[src/rtl/alu_issue_stage_if.sv]
// Decode-to-execute handshake bundle for the ALU issue stage.
// master = surrounding pipeline (decode + execute), slave = the issue stage.
interface alu_issue_stage_if #(
    parameter int DATA_W = 32,
    parameter int PC_W   = 32
);
    // Decode side
    logic              in_valid;
    logic              in_ready;
    logic [5:0]        in_opcode;
    logic [5:0]        in_funct;
    logic [DATA_W-1:0] in_rs_val;
    logic [DATA_W-1:0] in_rt_val;
    logic [15:0]       in_imm;
    logic [4:0]        in_rt;
    logic [4:0]        in_rd;
    logic [PC_W-1:0]   in_pc;
    logic              flush;

    // Execute side
    logic              ex_valid;
    logic              ex_ready;
    logic [3:0]        ex_op;
    logic              ex_sub;
    logic              ex_ov_en;
    logic [DATA_W-1:0] ex_a;
    logic [DATA_W-1:0] ex_b;
    logic [4:0]        ex_dest;
    logic              ex_reg_write;
    logic              ex_mem_read;
    logic              ex_mem_write;
    logic              ex_branch;
    logic              ex_branch_ne;
    logic              ex_illegal;
    logic [PC_W-1:0]   ex_pc;

    modport master (
        output in_valid, in_opcode, in_funct, in_rs_val, in_rt_val, in_imm,
               in_rt, in_rd, in_pc, flush, ex_ready,
        input  in_ready, ex_valid, ex_op, ex_sub, ex_ov_en, ex_a, ex_b, ex_dest,
               ex_reg_write, ex_mem_read, ex_mem_write, ex_branch, ex_branch_ne,
               ex_illegal, ex_pc
    );

    modport slave (
        input  in_valid, in_opcode, in_funct, in_rs_val, in_rt_val, in_imm,
               in_rt, in_rd, in_pc, flush, ex_ready,
        output in_ready, ex_valid, ex_op, ex_sub, ex_ov_en, ex_a, ex_b, ex_dest,
               ex_reg_write, ex_mem_read, ex_mem_write, ex_branch, ex_branch_ne,
               ex_illegal, ex_pc
    );
endinterface

[src/rtl/alu_issue_stage.sv]
// ID/EX issue stage: decodes opcode/funct into ALU controls, selects the B
// operand and holds one instruction for execute behind a valid/ready handshake.
module alu_issue_stage #(
    parameter int DATA_W = 32,
    parameter int PC_W   = 32
) (
    input  logic               clk,
    input  logic               rst_n,
    alu_issue_stage_if.slave   bus
);

    typedef enum logic [3:0] {
        ALU_AND = 4'b0000,
        ALU_OR  = 4'b0001,
        ALU_ADD = 4'b0010,
        ALU_SUB = 4'b0110,
        ALU_SLT = 4'b0111,
        ALU_NOR = 4'b1100
    } alu_op_e;

    typedef struct packed {
        alu_op_e           op;
        logic              sub;
        logic              ov_en;
        logic [DATA_W-1:0] a;
        logic [DATA_W-1:0] b;
        logic [4:0]        dest;
        logic              reg_write;
        logic              mem_read;
        logic              mem_write;
        logic              branch;
        logic              branch_ne;
        logic              illegal;
        logic [PC_W-1:0]   pc;
    } payload_t;

    localparam logic [5:0] OP_RTYPE = 6'h00;
    localparam logic [5:0] OP_BEQ   = 6'h04;
    localparam logic [5:0] OP_BNE   = 6'h05;
    localparam logic [5:0] OP_ADDI  = 6'h08;
    localparam logic [5:0] OP_ADDIU = 6'h09;
    localparam logic [5:0] OP_SLTI  = 6'h0A;
    localparam logic [5:0] OP_ANDI  = 6'h0C;
    localparam logic [5:0] OP_ORI   = 6'h0D;
    localparam logic [5:0] OP_LW    = 6'h23;
    localparam logic [5:0] OP_SW    = 6'h2B;

    localparam logic [5:0] FN_ADD  = 6'h20;
    localparam logic [5:0] FN_ADDU = 6'h21;
    localparam logic [5:0] FN_SUB  = 6'h22;
    localparam logic [5:0] FN_SUBU = 6'h23;
    localparam logic [5:0] FN_AND  = 6'h24;
    localparam logic [5:0] FN_OR   = 6'h25;
    localparam logic [5:0] FN_NOR  = 6'h27;
    localparam logic [5:0] FN_SLT  = 6'h2A;

    payload_t          dec;
    payload_t          q;
    logic              ex_valid_q;
    logic              load;
    logic [DATA_W-1:0] imm_sext;
    logic [DATA_W-1:0] imm_zext;

    assign imm_sext = {{(DATA_W-16){bus.in_imm[15]}}, bus.in_imm};
    assign imm_zext = {{(DATA_W-16){1'b0}}, bus.in_imm};

    // Single-entry register: free when empty or being drained this cycle.
    assign bus.in_ready = !ex_valid_q || bus.ex_ready;
    assign load         = bus.in_valid && bus.in_ready;

    // Translate opcode/funct into ALU controls and operand selection.
    // NOTE: every field gets a default before the case so no path leaves a latch.
    always_comb begin
        dec       = '0;
        dec.op    = ALU_ADD;
        dec.a     = bus.in_rs_val;
        dec.b     = bus.in_rt_val;
        dec.dest  = bus.in_rt;
        dec.pc    = bus.in_pc;
        unique case (bus.in_opcode)
            OP_RTYPE: begin
                dec.dest      = bus.in_rd;
                dec.reg_write = 1'b1;
                unique case (bus.in_funct)
                    FN_ADD:  dec.ov_en = 1'b1;
                    FN_ADDU: dec.op    = ALU_ADD;
                    FN_SUB:  begin dec.op = ALU_SUB; dec.sub = 1'b1; dec.ov_en = 1'b1; end
                    FN_SUBU: begin dec.op = ALU_SUB; dec.sub = 1'b1; end
                    FN_AND:  dec.op    = ALU_AND;
                    FN_OR:   dec.op    = ALU_OR;
                    FN_NOR:  dec.op    = ALU_NOR;
                    FN_SLT:  begin dec.op = ALU_SLT; dec.sub = 1'b1; end
                    default: dec.illegal = 1'b1;
                endcase
            end
            OP_ADDI:  begin dec.b = imm_sext; dec.ov_en = 1'b1; dec.reg_write = 1'b1; end
            OP_ADDIU: begin dec.b = imm_sext; dec.reg_write = 1'b1; end
            OP_SLTI:  begin dec.b = imm_sext; dec.op = ALU_SLT; dec.sub = 1'b1; dec.reg_write = 1'b1; end
            OP_ANDI:  begin dec.b = imm_zext; dec.op = ALU_AND; dec.reg_write = 1'b1; end
            OP_ORI:   begin dec.b = imm_zext; dec.op = ALU_OR;  dec.reg_write = 1'b1; end
            OP_LW:    begin dec.b = imm_sext; dec.mem_read = 1'b1; dec.reg_write = 1'b1; end
            OP_SW:    begin dec.b = imm_sext; dec.mem_write = 1'b1; end
            OP_BEQ:   begin dec.op = ALU_SUB; dec.sub = 1'b1; dec.branch = 1'b1; end
            OP_BNE:   begin dec.op = ALU_SUB; dec.sub = 1'b1; dec.branch = 1'b1; dec.branch_ne = 1'b1; end
            default:  dec.illegal = 1'b1;
        endcase
        // Unsupported encodings become a harmless ADD with no side effects.
        if (dec.illegal) begin
            dec.op        = ALU_ADD;
            dec.sub       = 1'b0;
            dec.ov_en     = 1'b0;
            dec.reg_write = 1'b0;
            dec.mem_read  = 1'b0;
            dec.mem_write = 1'b0;
            dec.branch    = 1'b0;
            dec.branch_ne = 1'b0;
        end
    end

    // Valid flag: flush wins, then load, then drain by execute.
    // NOTE: sequential state uses non-blocking assignments so all flops update together.
    always_ff @(posedge clk or negedge rst_n) begin
        if (!rst_n) begin
            ex_valid_q <= 1'b0;
        end else if (bus.flush) begin
            ex_valid_q <= 1'b0;
        end else if (load) begin
            ex_valid_q <= 1'b1;
        end else if (bus.ex_ready) begin
            ex_valid_q <= 1'b0;
        end
    end

    // Payload register: captured on load, otherwise held for a stalled consumer.
    // NOTE: payload is reset too, because reset values are visible on ex_* outputs.
    always_ff @(posedge clk or negedge rst_n) begin
        if (!rst_n) begin
            q    <= '0;
            q.op <= ALU_ADD;
        end else if (load) begin
            q <= dec;
        end
    end

    assign bus.ex_valid     = ex_valid_q;
    assign bus.ex_op        = q.op;
    assign bus.ex_sub       = q.sub;
    assign bus.ex_ov_en     = q.ov_en;
    assign bus.ex_a         = q.a;
    assign bus.ex_b         = q.b;
    assign bus.ex_dest      = q.dest;
    assign bus.ex_reg_write = q.reg_write;
    assign bus.ex_mem_read  = q.mem_read;
    assign bus.ex_mem_write = q.mem_write;
    assign bus.ex_branch    = q.branch;
    assign bus.ex_branch_ne = q.branch_ne;
    assign bus.ex_illegal   = q.illegal;
    assign bus.ex_pc        = q.pc;

endmodule

[src/flat_wrapper.sv]
// flat-port wrapper written by rule: the top's interface ports become plain ports
module alu_issue_stage_flat 
#(
    parameter int DATA_W = 32,
    parameter int PC_W   = 32
)
  (clk, rst_n, bus_in_valid, bus_in_opcode, bus_in_funct, bus_in_rs_val, bus_in_rt_val, bus_in_imm, bus_in_rt, bus_in_rd, bus_in_pc, bus_flush, bus_ex_ready, bus_in_ready, bus_ex_valid, bus_ex_op, bus_ex_sub, bus_ex_ov_en, bus_ex_a, bus_ex_b, bus_ex_dest, bus_ex_reg_write, bus_ex_mem_read, bus_ex_mem_write, bus_ex_branch, bus_ex_branch_ne, bus_ex_illegal, bus_ex_pc);
  alu_issue_stage_if #(.DATA_W(DATA_W), .PC_W(PC_W)) bus_i ();
  input  logic clk;
  input  logic rst_n;
  input wire logic [$bits(bus_i.in_valid)-1:0] bus_in_valid;
  input wire logic [$bits(bus_i.in_opcode)-1:0] bus_in_opcode;
  input wire logic [$bits(bus_i.in_funct)-1:0] bus_in_funct;
  input wire logic [$bits(bus_i.in_rs_val)-1:0] bus_in_rs_val;
  input wire logic [$bits(bus_i.in_rt_val)-1:0] bus_in_rt_val;
  input wire logic [$bits(bus_i.in_imm)-1:0] bus_in_imm;
  input wire logic [$bits(bus_i.in_rt)-1:0] bus_in_rt;
  input wire logic [$bits(bus_i.in_rd)-1:0] bus_in_rd;
  input wire logic [$bits(bus_i.in_pc)-1:0] bus_in_pc;
  input wire logic [$bits(bus_i.flush)-1:0] bus_flush;
  input wire logic [$bits(bus_i.ex_ready)-1:0] bus_ex_ready;
  output wire logic [$bits(bus_i.in_ready)-1:0] bus_in_ready;
  output wire logic [$bits(bus_i.ex_valid)-1:0] bus_ex_valid;
  output wire logic [$bits(bus_i.ex_op)-1:0] bus_ex_op;
  output wire logic [$bits(bus_i.ex_sub)-1:0] bus_ex_sub;
  output wire logic [$bits(bus_i.ex_ov_en)-1:0] bus_ex_ov_en;
  output wire logic [$bits(bus_i.ex_a)-1:0] bus_ex_a;
  output wire logic [$bits(bus_i.ex_b)-1:0] bus_ex_b;
  output wire logic [$bits(bus_i.ex_dest)-1:0] bus_ex_dest;
  output wire logic [$bits(bus_i.ex_reg_write)-1:0] bus_ex_reg_write;
  output wire logic [$bits(bus_i.ex_mem_read)-1:0] bus_ex_mem_read;
  output wire logic [$bits(bus_i.ex_mem_write)-1:0] bus_ex_mem_write;
  output wire logic [$bits(bus_i.ex_branch)-1:0] bus_ex_branch;
  output wire logic [$bits(bus_i.ex_branch_ne)-1:0] bus_ex_branch_ne;
  output wire logic [$bits(bus_i.ex_illegal)-1:0] bus_ex_illegal;
  output wire logic [$bits(bus_i.ex_pc)-1:0] bus_ex_pc;
  assign bus_i.in_valid = bus_in_valid;
  assign bus_i.in_opcode = bus_in_opcode;
  assign bus_i.in_funct = bus_in_funct;
  assign bus_i.in_rs_val = bus_in_rs_val;
  assign bus_i.in_rt_val = bus_in_rt_val;
  assign bus_i.in_imm = bus_in_imm;
  assign bus_i.in_rt = bus_in_rt;
  assign bus_i.in_rd = bus_in_rd;
  assign bus_i.in_pc = bus_in_pc;
  assign bus_i.flush = bus_flush;
  assign bus_i.ex_ready = bus_ex_ready;
  assign bus_in_ready = bus_i.in_ready;
  assign bus_ex_valid = bus_i.ex_valid;
  assign bus_ex_op = bus_i.ex_op;
  assign bus_ex_sub = bus_i.ex_sub;
  assign bus_ex_ov_en = bus_i.ex_ov_en;
  assign bus_ex_a = bus_i.ex_a;
  assign bus_ex_b = bus_i.ex_b;
  assign bus_ex_dest = bus_i.ex_dest;
  assign bus_ex_reg_write = bus_i.ex_reg_write;
  assign bus_ex_mem_read = bus_i.ex_mem_read;
  assign bus_ex_mem_write = bus_i.ex_mem_write;
  assign bus_ex_branch = bus_i.ex_branch;
  assign bus_ex_branch_ne = bus_i.ex_branch_ne;
  assign bus_ex_illegal = bus_i.ex_illegal;
  assign bus_ex_pc = bus_i.ex_pc;
  alu_issue_stage #(.DATA_W(DATA_W), .PC_W(PC_W)) u_core (.clk(clk), .rst_n(rst_n), .bus(bus_i));
endmodule
[config.mk]
export PLATFORM = ihp-sg13g2
export DESIGN_NAME = alu_issue_stage_flat
export DESIGN_NICKNAME = d
export VERILOG_FILES = /design/src/rtl/alu_issue_stage_if.sv /design/src/rtl/alu_issue_stage.sv /design/src/flat_wrapper.sv
export SDC_FILE = /design/constraint.sdc
export NUM_CORES = 1
export LEC_CHECK = 0
export ABC_CLOCK_PERIOD_IN_PS = 1300
export BUFFER_PORTS_ARGS = -buffer_cell sg13g2_buf_2
export CORE_MARGIN = 20
export CORE_UTILIZATION = 48
export DETAILED_ROUTE_END_ITERATION = 16
export PLACE_DENSITY = 0.9
export SYNTH_ARGS = -nofsm -noshare
export SYNTH_HDL_FRONTEND = slang
export SYNTH_SLANG_ARGS = --single-unit
export TNS_END_PERCENT = 100
[constraint.sdc]
create_clock -name clk -period 1.3 [get_ports clk]
set_input_delay 0.065 -clock clk [delete_from_list [all_inputs] [get_ports clk]]
set_output_delay 0.065 -clock clk [all_outputs]
set_load 0.02 [all_outputs]
# Yosys cells after proc, flatten, opt, wreduce, memory -nomap -nowiden
# Cells that the tools add are included.
[op_classes] n_eq_ne=17 mux=20 reduce_logical=15
[op_table] cell="case mux 32 bit (2 select lines)" n=1
[op_table] cell="== test 6 bit (second input constant)" n=10
[op_table] cell="case mux 4 bit (5 select lines)" n=2
[op_table] cell="== test 6 x 4 -> 1 bit (second input constant)" n=5
[op_table] cell="== test 6 x 3 -> 1 bit (second input constant)" n=2
[op_table] cell="2-to-1 mux 1 bit" n=11
[op_table] cell="2-to-1 mux 5 bit" n=2
[op_table] cell="OR reduction 9 bit" n=1
[op_table] cell="OR reduction 2 bit" n=4
[op_table] cell="OR reduction 8 bit" n=1
[op_table] cell="OR reduction 7 bit" n=1
[op_table] cell="logical NOT 6 bit" n=1
[op_table] cell="2-to-1 mux 6 bit" n=1
[op_table] cell="case mux 1 bit (2 select lines)" n=3
[op_table] cell="OR reduction 3 bit" n=2
[op_table] cell="OR reduction 5 bit" n=1
[op_table] cell="nonzero test 3 bit" n=1
[op_table] cell="logical AND 1 bit" n=1
[op_table] cell="logical NOT 1 bit" n=1
[op_table] cell="logical OR 1 bit" n=1
[totals] reg_bits=114 elab_cells=66 output_inout_bits=115

# Longest topological paths before layout
# Gate-level depths: netlist of run 1.
[depth] ltp_word=5 mapped_depth=7 mapped_depth_nobuf=5

# Least setup slack after synthesis of run 1
# OpenSTA, ideal clock, no wires.
[synth_timing] kind="reg2reg" from="reg u_core.ex_valid_q, in the netlist u_core.bus.ex_valid" to="reg u_core.q (netlist bit u_core.bus.ex_branch)" stages_incl_launch_ff=7 arrival_ps=1004 setup_slack_ps=176 cell_sequence="dfrbpq_1 -> nand2b_1 -> and2_1 -> buf_1 -> buf_2 -> buf_2 -> mux2_1"
[synth_via] elab_chain_len=3
[synth_lines] element="start, declared" line="alu_issue_stage.sv:59" text="logic ex_valid_q;"
[synth_lines] element="start signal, assigned" line="alu_issue_stage.sv:124" text="ex_valid_q <= 1'b0;"
[synth_lines] element="start signal, assigned" line="alu_issue_stage.sv:126" text="ex_valid_q <= 1'b0;"
[synth_lines] element="start signal, assigned" line="alu_issue_stage.sv:128" text="ex_valid_q <= 1'b1;"
[synth_lines] element="logical NOT 1 bit" line="alu_issue_stage.sv:68" text="assign bus.in_ready = !ex_valid_q || bus.ex_ready;"
[synth_lines] element="logical OR 1 bit" line="alu_issue_stage.sv:68"
[synth_lines] element="via bus_in_ready" line="flat_wrapper.sv:22" text="output wire logic [$bits(bus_i.in_ready)-1:0] bus_in_ready;"
[synth_lines] element="logical AND 1 bit" line="alu_issue_stage.sv:69" text="assign load = bus.in_valid && bus.in_ready;"
[synth_lines] element="end, declared" line="alu_issue_stage.sv:58" text="payload_t q;"
# The timed path passes the listed nets, and every way through them passes these cells.
# A chain may end at the register's enable or synchronous reset.

# Final worst setup path of run 1
[layout_timing] from="in bus_in_funct[5]" to="reg u_core.q (netlist bit u_core.bus.ex_reg_write)"
[layout_via] elab_chain_len=5
[layout_lines] element="start, declared" line="flat_wrapper.sv:13" text="input wire logic [$bits(bus_i.in_funct)-1:0] bus_in_funct;"
[layout_lines] element="== test 6 bit" line="alu_issue_stage.sv:84" text="unique case (bus.in_funct)"
[layout_lines] element="OR reduction 8 bit (no line) *"
[layout_lines] element="2-to-1 mux 1 bit *" line="alu_issue_stage.sv:84"
[layout_lines] element="case mux 1 bit (2 select lines) *" line="alu_issue_stage.sv:80" text="unique case (bus.in_opcode)"
[layout_lines] element="2-to-1 mux 5 bit *" line="alu_issue_stage.sv:108" text="if (dec.illegal) begin"
# Mark *: on every way between the ends. The rest lies on a longest branch, timed or not.

==> metrics, run 1 <==
number of max-fanout violations in the final report=1; cell type of the slowest stage on the worst timing path=dlygate4sd3_1; Hold WC Path Type=primary input to register; worst slack on hold paths=~0.017 ns; dominant cells by area after synthesis=dfrbpq_1, mux2_1, nor3_1; cell taking the most area after synthesis=dfrbpq_1; leading cell type in the layout, fill and taps excluded=buf_2; final global-route overflow total=0; antenna violation net count after detailed routing=0; Final min period=approximately 1.3 ns; cell depth of the worst setup path=8; number of hold-slack violations in the final timing report=0; per-cell routed wire length=roughly 36 um; final critical-path share of the clock period=99.56%; Die Footprint=0.03085 mm^2; final count of negative-setup-slack endpoints=0; Yosys Warn Count=1; pin count of the biggest net entering global routing=17; vias in the first global route=between 5k and 6k; overall power=0.009973 W; static leakage power=about 380 nW; R2R setup slack=roughly 0.080 ns; height of the die=roughly 180 um; required time of the critical path=about 1.6 ns; H-tree level count=5; FMAX=~770 MHz; total number of placement rows=35; detailed-route wire length=31680 um; Horiz. Die Dim=~180 um; leading cell types in the layout, fill and taps excluded=buf_2, dlygate4sd3_1, dfrbpq_1, mux2_1, buf_1; sequential-to-total area share from yosys stat=between 60% and 70%; multiplexer fraction of the synthesized cell area=15.82%; number of standard cells after synthesis=a little under 400; clock latency on the worst-skew pair=~0.42 ns; transition at the pin with the smallest max-transition slack=around 0.26 ns; RSZ-0062 raised after global routing=true; synthesized area divided by synthesized cell count=22.30 um^2; initial antenna violation count=0; largest driver fanout on the critical path=2; number of nets in the final layout=1015; finished layout cell area=0.01463 mm^2; FF-to-FF path depth=6; global-route wire length before repair=~46000 um; terminating pin of the worst hold path=u_core.bus.ex_b[23]$_DFFE_PN0P_; Worst Min Path Start=bus_in_opcode[4]; final number of max-transition violations=0; fillcell total=between 500 and 600; crit path capture type=register; failing checks=fanout limit; total routing resource utilization after global routing=13.68%; fraction of the mapped netlist area in compound gates=under 10%; most used cell along the critical path=dlygate4sd3_1; per-cell via count in the routed design=6.054; Crit Reg-Reg Endpoint=u_core.bus.ex_reg_write$_DFFE_PN0P_; deepest clock path buffer count=3; cells traversed along the worst timing path=dlygate4sd3_1 -> buf_2 -> nand2_1 -> dlygate4sd3_1 -> o21ai_1 -> nand2_1 -> o21ai_1 -> dlygate4sd3_1; count of routing violations after the opening detailed-route iteration=roughly 460; area growth from synthesis to final layout=65.65%; number of detailed-route iterations in the first pass=4; post-synth design cell area=0.008831 mm^2; worst IR drop on VDD=around 6400 uV; number of flip-flops and latches in the synthesized netlist=around 110; core region area=between 0.015 and 0.02 mm^2; Worst slew margin=89.82%; basic-gate share of the synthesized area counting and, or, nand and nor cells=10.03%; clk sink count=between 100 and 150; clock-pin slew on the worst setup and hold paths=0.04 ns; share of layout cells above drive strength 1=between 30% and 40%; num ports=254; number of clock buffers inserted by TritonCTS=about 50; dpl cell area=between 0.01 and 0.015 mm^2; total number of vias=5376; sum of negative setup slack=0 ns; largest family of logic cells by synthesized area=multiplexers; Max Cap Viol=0; Placer Congestion=0.6371; input/output buffers=about 250; PwrDens=681.8 mW/mm^2; worst flop-to-flop path startpoint=u_core.bus.ex_valid$_DFFE_PN0P_; net count of the mapped netlist=535; highest cell delay on the worst timing path=0.38 ns; largest delay contributor family on the critical path=buffers and inverters; Clock Tree Root=buf_4; number of well-tap cells placed=0; antenna cells=0; critical path class=primary input to register; largest clock skew in the final design=0.007357 ns; flip-flop and latch area=roughly 0.0056 mm^2; starting density of the core=49.31%; xor/xnor cell area share of the yosys netlist=0%; Worst Hold Path Cells=4; TritonCTS clock tree=built; area occupied by multi-input gates=approximately 0.0029 mm^2; number of DRC violations after detailed routing=0; result of the run=complete, but fails checks; HPWL after detailed placement=between 15000 and 20000 um; startpoint type of the worst setup path=primary input; post-synth top area share=about 63%; number of distinct library cells after synthesis=31; signal arrival time at the worst endpoint=1.60 ns; CP bufs+invs=4
state kept, by name (all words and copies together), names as in the netlist:
register / count
u_core.bus.ex_illegal: 1
u_core.bus.ex_a: 32
u_core.bus.ex_dest: 5
u_core.bus.ex_mem_write: 1
u_core.bus.ex_reg_write: 1
u_core.bus.ex_op: 4
u_core.bus.ex_branch: 1
u_core.bus.ex_valid: 1
u_core.bus.ex_ov_en: 1
u_core.bus.ex_b: 32
u_core.bus.ex_mem_read: 1
u_core.bus.ex_pc: 32
u_core.bus.ex_sub: 1
u_core.bus.ex_branch_ne: 1
kinds of logic after synthesis:
kind of cell | count (synthesis)
multiplexers | 77
AND/OR/NAND/NOR | 97
AO/OA/AOI/OAI | 62
buffers and inverters | 46
flip-flops | 114
how the worst max path moves through the flow:
stage | startpoint | endpoint | slack, ns
finish | bus_in_funct[5] | u_core.bus.ex_reg_write$_DFFE_PN0P_ | 0.006
global route | bus_in_funct[5] | u_core.bus.ex_reg_write$_DFFE_PN0P_ | -0.008
CTS | bus_in_funct[5] | u_core.bus.ex_reg_write$_DFFE_PN0P_ | 0.02
detailed placement | bus_in_opcode[0] | u_core.bus.ex_b[30]$_DFFE_PN0P_ | 0.10
global placement | u_core.bus.ex_valid$_DFFE_PN0P_ | u_core.bus.ex_a[5]$_DFFE_PN0P_ | 0.17
floorplan | u_core.bus.ex_valid$_DFFE_PN0P_ | u_core.bus.ex_branch$_DFFE_PN0P_ | 0.18
cells in the mapped netlist, drive strengths merged:
cell type,n
a21o,3
a21oi,11
a221oi,1
a22oi,21
and2,3
and3,2
and4,2
buf,21
dfrbpq,114
inv,25
mux2,77
nand2,13
nand2b,6
nand3,3
nand3b,2
nand4,1
nor2,22
nor2b,6
nor3,34
nor4,2
o21ai,26
or2,1
final cells by class:
class                      count  share of cell area (%)
sequential                   114                   38.18
inverter                      25                  0.9303
timing repair buffer         450                   34.61
clock inverter                14                  0.5210
multi-input combinational    236                   19.91
clock buffer                  49                   5.855
per-layer routing:
layer	track usage [%]	routed length (um)	vias up
Metal1	-	-	2466
Metal2	36.84	16630	2605
Metal3	18.68	12740	305
Metal4	1.619	2313	0
Metal5	0	0	-
repair_timing:
action | 4_1_cts | 5_1_grt
setup endpoints to repair | 0 | 4
gates resized for setup | 0 | 2
setup buffers | 0 | 0
hold endpoints to repair | 112 | 0
hold buffers | 141 | 0
power by group:
group,switching [W],internal [W]
combinational,0.000775,0.000811
clock,0.00121,0.00186
sequential,0.000166,0.00516
total,0.00215,0.00782
worst register-to-register path, stage delays in order, from the launching register on:
cell	delay, ns
dfrbpq_1	0.18
nand2b_1	0.09
nand3_1	0.17
a21oi_2	0.12
nand2_1	0.08
o21ai_1	0.09
dlygate4sd3_1	0.38
stage by stage:
stage	std cells	setup slack [ns]	utilization [%]
3_3_place_gp	685	0.1696	63.67
3_5_place_dp	685	0.1000	63.67
2_1_floorplan	396	0.1760	-
4_1_cts	889	0.01859	81.73
5_1_grt	888	-0.007630	81.68
6_report	888	0.005715	81.68
No activity file was read; power rests on OpenSTA's default activity.
==> run 2, diff against run 1 <==
--- a/config.mk
+++ b/config.mk
@@ -5,10 +5,11 @@
 export SDC_FILE = /design/constraint.sdc
 export NUM_CORES = 1
 export LEC_CHECK = 0
+export ABC_AREA = 1
 export ABC_CLOCK_PERIOD_IN_PS = 1300
 export BUFFER_PORTS_ARGS = -buffer_cell sg13g2_buf_2
 export CORE_MARGIN = 20
-export CORE_UTILIZATION = 48
+export CORE_UTILIZATION = 49
 export DETAILED_ROUTE_END_ITERATION = 16
 export PLACE_DENSITY = 0.9
 export SYNTH_ARGS = -nofsm -noshare
==> metrics, run 2 <==
result of the run=complete, but fails checks (unchanged); failing checks=fanout limit (unchanged); number of nets in the final layout=1115 (was 1015); cell type of the slowest stage on the worst timing path=dfrbpq_1 (was dlygate4sd3_1); deepest clock path buffer count=3 (unchanged); post-synth design cell area=0.009524 mm^2 (was 0.008831 mm^2); finished layout cell area=0.01585 mm^2 (was 0.01463 mm^2); Post-CTS Setup Inserts=0 (unchanged); cell taking the most area after synthesis=dfrbpq_1 (unchanged); RSZ-0062 raised after global routing=false (was true); Horiz. Die Dim=179.4 um (was 175.6 um); sequential-to-total area share from yosys stat=58.64% (was 63.25%); crit path capture type=register (unchanged); Worst Min Path Start=bus_in_funct[1] (was bus_in_opcode[4]); cells traversed along the worst timing path=nand2b_1 -> nand2_1 -> buf_2 -> buf_8 -> buf_1 -> nand2_1 -> nand2_1 (was dlygate4sd3_1 -> buf_2 -> nand2_1 -> dlygate4sd3_1 -> o21ai_1 -> nand2_1 -> o21ai_1 -> dlygate4sd3_1); Final min period=1.260 ns (was 1.294 ns); number of clock buffers inserted by TritonCTS=49 (unchanged); net count of the mapped netlist=638 (was 535); leading cell types in the layout, fill and taps excluded=buf_2, dlygate4sd3_1, dfrbpq_1, nand2_1, mux2_1 (was buf_2, dlygate4sd3_1, dfrbpq_1, mux2_1, buf_1); pin count of the biggest net entering global routing=17 (unchanged); worst slack on hold paths=0.02890 ns (was 0.01731 ns); number of hold-slack violations in the final timing report=0 (unchanged); share of layout cells above drive strength 1=37.15% (was 36.26%); post-synth top area share=58.64% (was 63.25%); final number of max-transition violations=0 (unchanged); largest delay contributor family on the critical path=simple AND/OR/NAND/NOR gates (was buffers and inverters); starting density of the core=50.28% (was 49.31%); num ports=254 (unchanged); R2R setup slack=0.04 ns (was 0.08 ns); PwrDens=772.0 mW/mm^2 (was 681.8 mW/mm^2); worst flop-to-flop path startpoint=u_core.bus.ex_valid$_DFFE_PN0P_ (unchanged); core region area=0.01894 mm^2 (was 0.01791 mm^2); Max Cap Viol=0 (unchanged); critical path class=register to register (was primary input to register); Clock Tree Root=buf_8 (was buf_4); required time of the critical path=1.54 ns (was 1.60 ns); Hold WC Path Type=primary input to register (unchanged); Placer Congestion=0.6220 (was 0.6371); dpl cell area=0.01215 mm^2 (was 0.01140 mm^2); most frequently used flop master after synthesis=dfrbpq_1 (unchanged); count of routing violations after the opening detailed-route iteration=450 (was 462); H-tree level count=5 (unchanged); synth cell count leaders=dfrbpq_1, nand2_1, mux2_1 (was dfrbpq_1, mux2_1, nor3_1); post-layout util=83.68% (was 81.68%); sum of negative setup slack=0 ns (unchanged); transition at the pin with the smallest max-transition slack=0.2632 ns (was 0.2553 ns); synthesized area divided by synthesized cell count=19.09 um^2 (was 22.30 um^2); Worst slew margin=89.50% (was 89.82%); most used cell along the critical path=nand2_1 (was dlygate4sd3_1); FMAX=793.9 MHz (was 772.6 MHz); leading cell type in the layout, fill and taps excluded=buf_2 (unchanged); FF-to-FF path depth=7 (was 6); number of standard cells after synthesis=499 (was 396); final count of negative-setup-slack endpoints=0 (unchanged); number of DRC violations after detailed routing=0 (unchanged); largest clock skew in the final design=0.008387 ns (was 0.007357 ns); per-cell via count in the routed design=6.018 (was 6.054); startpoint type of the worst setup path=register (was primary input); cell depth of the worst setup path=7 (was 8); CP bufs+invs=3 (was 4); final global-route overflow total=0 (unchanged); static leakage power=389.3 nW (was 375.8 nW); number of flip-flops and latches in the synthesized netlist=114 (unchanged); TritonCTS clock tree=built (unchanged); Yosys Warn Count=1 (unchanged); number of detailed-route iterations in the first pass=5 (was 4); clock latency on the worst-skew pair=0.36 ns (was 0.42 ns); HPWL after detailed placement=20740 um (was 19260 um); largest driver fanout on the critical path=8 (was 2); total routing resource utilization after global routing=14.72% (was 13.68%); area growth from synthesis to final layout=66.43% (was 65.65%); antenna violation net count after detailed routing=0 (unchanged); Die Footprint=0.03219 mm^2 (was 0.03085 mm^2); clock-pin slew on the worst setup and hold paths=0.03 ns (was 0.04 ns); global-route wire length before repair=50520 um (was 45790 um); height of the die=179.4 um (was 175.6 um); signal arrival time at the worst endpoint=1.50 ns (was 1.60 ns); per-cell routed wire length=35.84 um (was 35.68 um); worst IR drop on VDD=18980 uV (was 6447 uV); initial antenna violation count=0 (unchanged); antenna cells=0 (unchanged); total number of vias=5946 (was 5376); number of well-tap cells placed=0 (unchanged); clk sink count=114 (unchanged); Worst Hold Path Cells=5 (was 4); most instantiated library cell after synthesis=dfrbpq_1 (unchanged); total number of placement rows=36 (was 35); vias in the first global route=6054 (was 5414); final critical-path share of the clock period=96.89% (was 99.56%); input/output buffers=253 (unchanged); highest cell delay on the worst timing path=0.19 ns (was 0.38 ns); detailed-route wire length=35410 um (was 31680 um); number of distinct library cells after synthesis=24 (was 31); dominant cells by area after synthesis=dfrbpq_1, mux2_1, nand2_1 (was dfrbpq_1, mux2_1, nor3_1); number of max-fanout violations in the final report=1 (unchanged); Worst setup startpoint=u_core.bus.ex_valid$_DFFE_PN0P_ (was bus_in_funct[5])
==> run 2: changes by cell type after synthesis, moves of 16 or more <==
cell     before  now
nand2_2       1   25
o21ai_1      26    8
a22oi_1      21    5
nand3_1       3   55
nand2_1      12  108
nor3_1       33    2
==> run 2: worst reg2reg max path: cells and delay by family, from the launching register on <==
family / cells / stage delay (ns)
flops: 1 / 0.19
simple gates: 4 / 0.47
buf+inv: 3 / 0.46
==> run 2: kinds of logic after synthesis <==
group                  synth area share [%]
AND/OR/NAND/NOR                       20.84
multiplexers                          12.57
buffers and inverters                 5.563
flip-flops                            58.64
AO/OA/AOI/OAI                         2.379
==> run 2: repair_timing <==
item / in CTS / in global routing
setup endpoints to repair: 0 / 30
endpoints found under the hold margin: 107 / 0
hold buffers: 129 / 0
gates resized for setup: 0 / 4
==> run 2: per-stage QoR <==
stage	instances	setup slack [ns]	total power (W)
final	988	0.04038	0.01224
after global routing	988	0.006004	0.01254
after CTS	988	0.02388	0.01206
after detailed placement	796	0.04185	0.006655
after global placement	796	0.1045	0.006605
after floorplan	499	0.2407	0.005969
==> run 2: report_power, final <==
group	internal, W	total [W]	switching [W]
logic	0.000817	0.00165	0.000834
clock network	0.00367	0.00524	0.00157
registers	0.00517	0.00534	0.000173
total	0.00966	0.0122	0.00258
==> run 2: final cells by class <==
type,instances,area [um^2]
sequential,114,5585
inverter,38,219.5
clock buffer,49,1504
clock inverter,14,76.20
fill,567,3092
timing repair buffer,454,5049
multi-input combinational,319,3417
==> run 2: final timing paths <==
| path | endpoint |
|---|---|
| worst max register to register | u_core.bus.ex_b[13]$_DFFE_PN0P_ |
| min in group asynchronous | u_core.bus.ex_b[17]$_DFFE_PN0P_ |
| max in group asynchronous | u_core.bus.ex_a[10]$_DFFE_PN0P_ |
| worst min-delay path | u_core.bus.ex_op[3]$_DFFE_PN0P_ |
| worst min register to register | u_core.bus.ex_b[26]$_DFFE_PN0P_ |
| worst max-delay path | u_core.bus.ex_b[13]$_DFFE_PN0P_ |
==> run 2: metal layers <==
metal / wire length (um) / part of all wire (%) / global-route usage, % / vias to the layer above
Metal2: 17460 / 49 / 37.23 / 2917
Metal3: 15000 / 42 / 21.19 / 339
Metal4: 2939 / 8.3 / 2.601 / 4
Metal1: - / - / - / 2686
Metal5: 15 / 0.042 / 0 / -
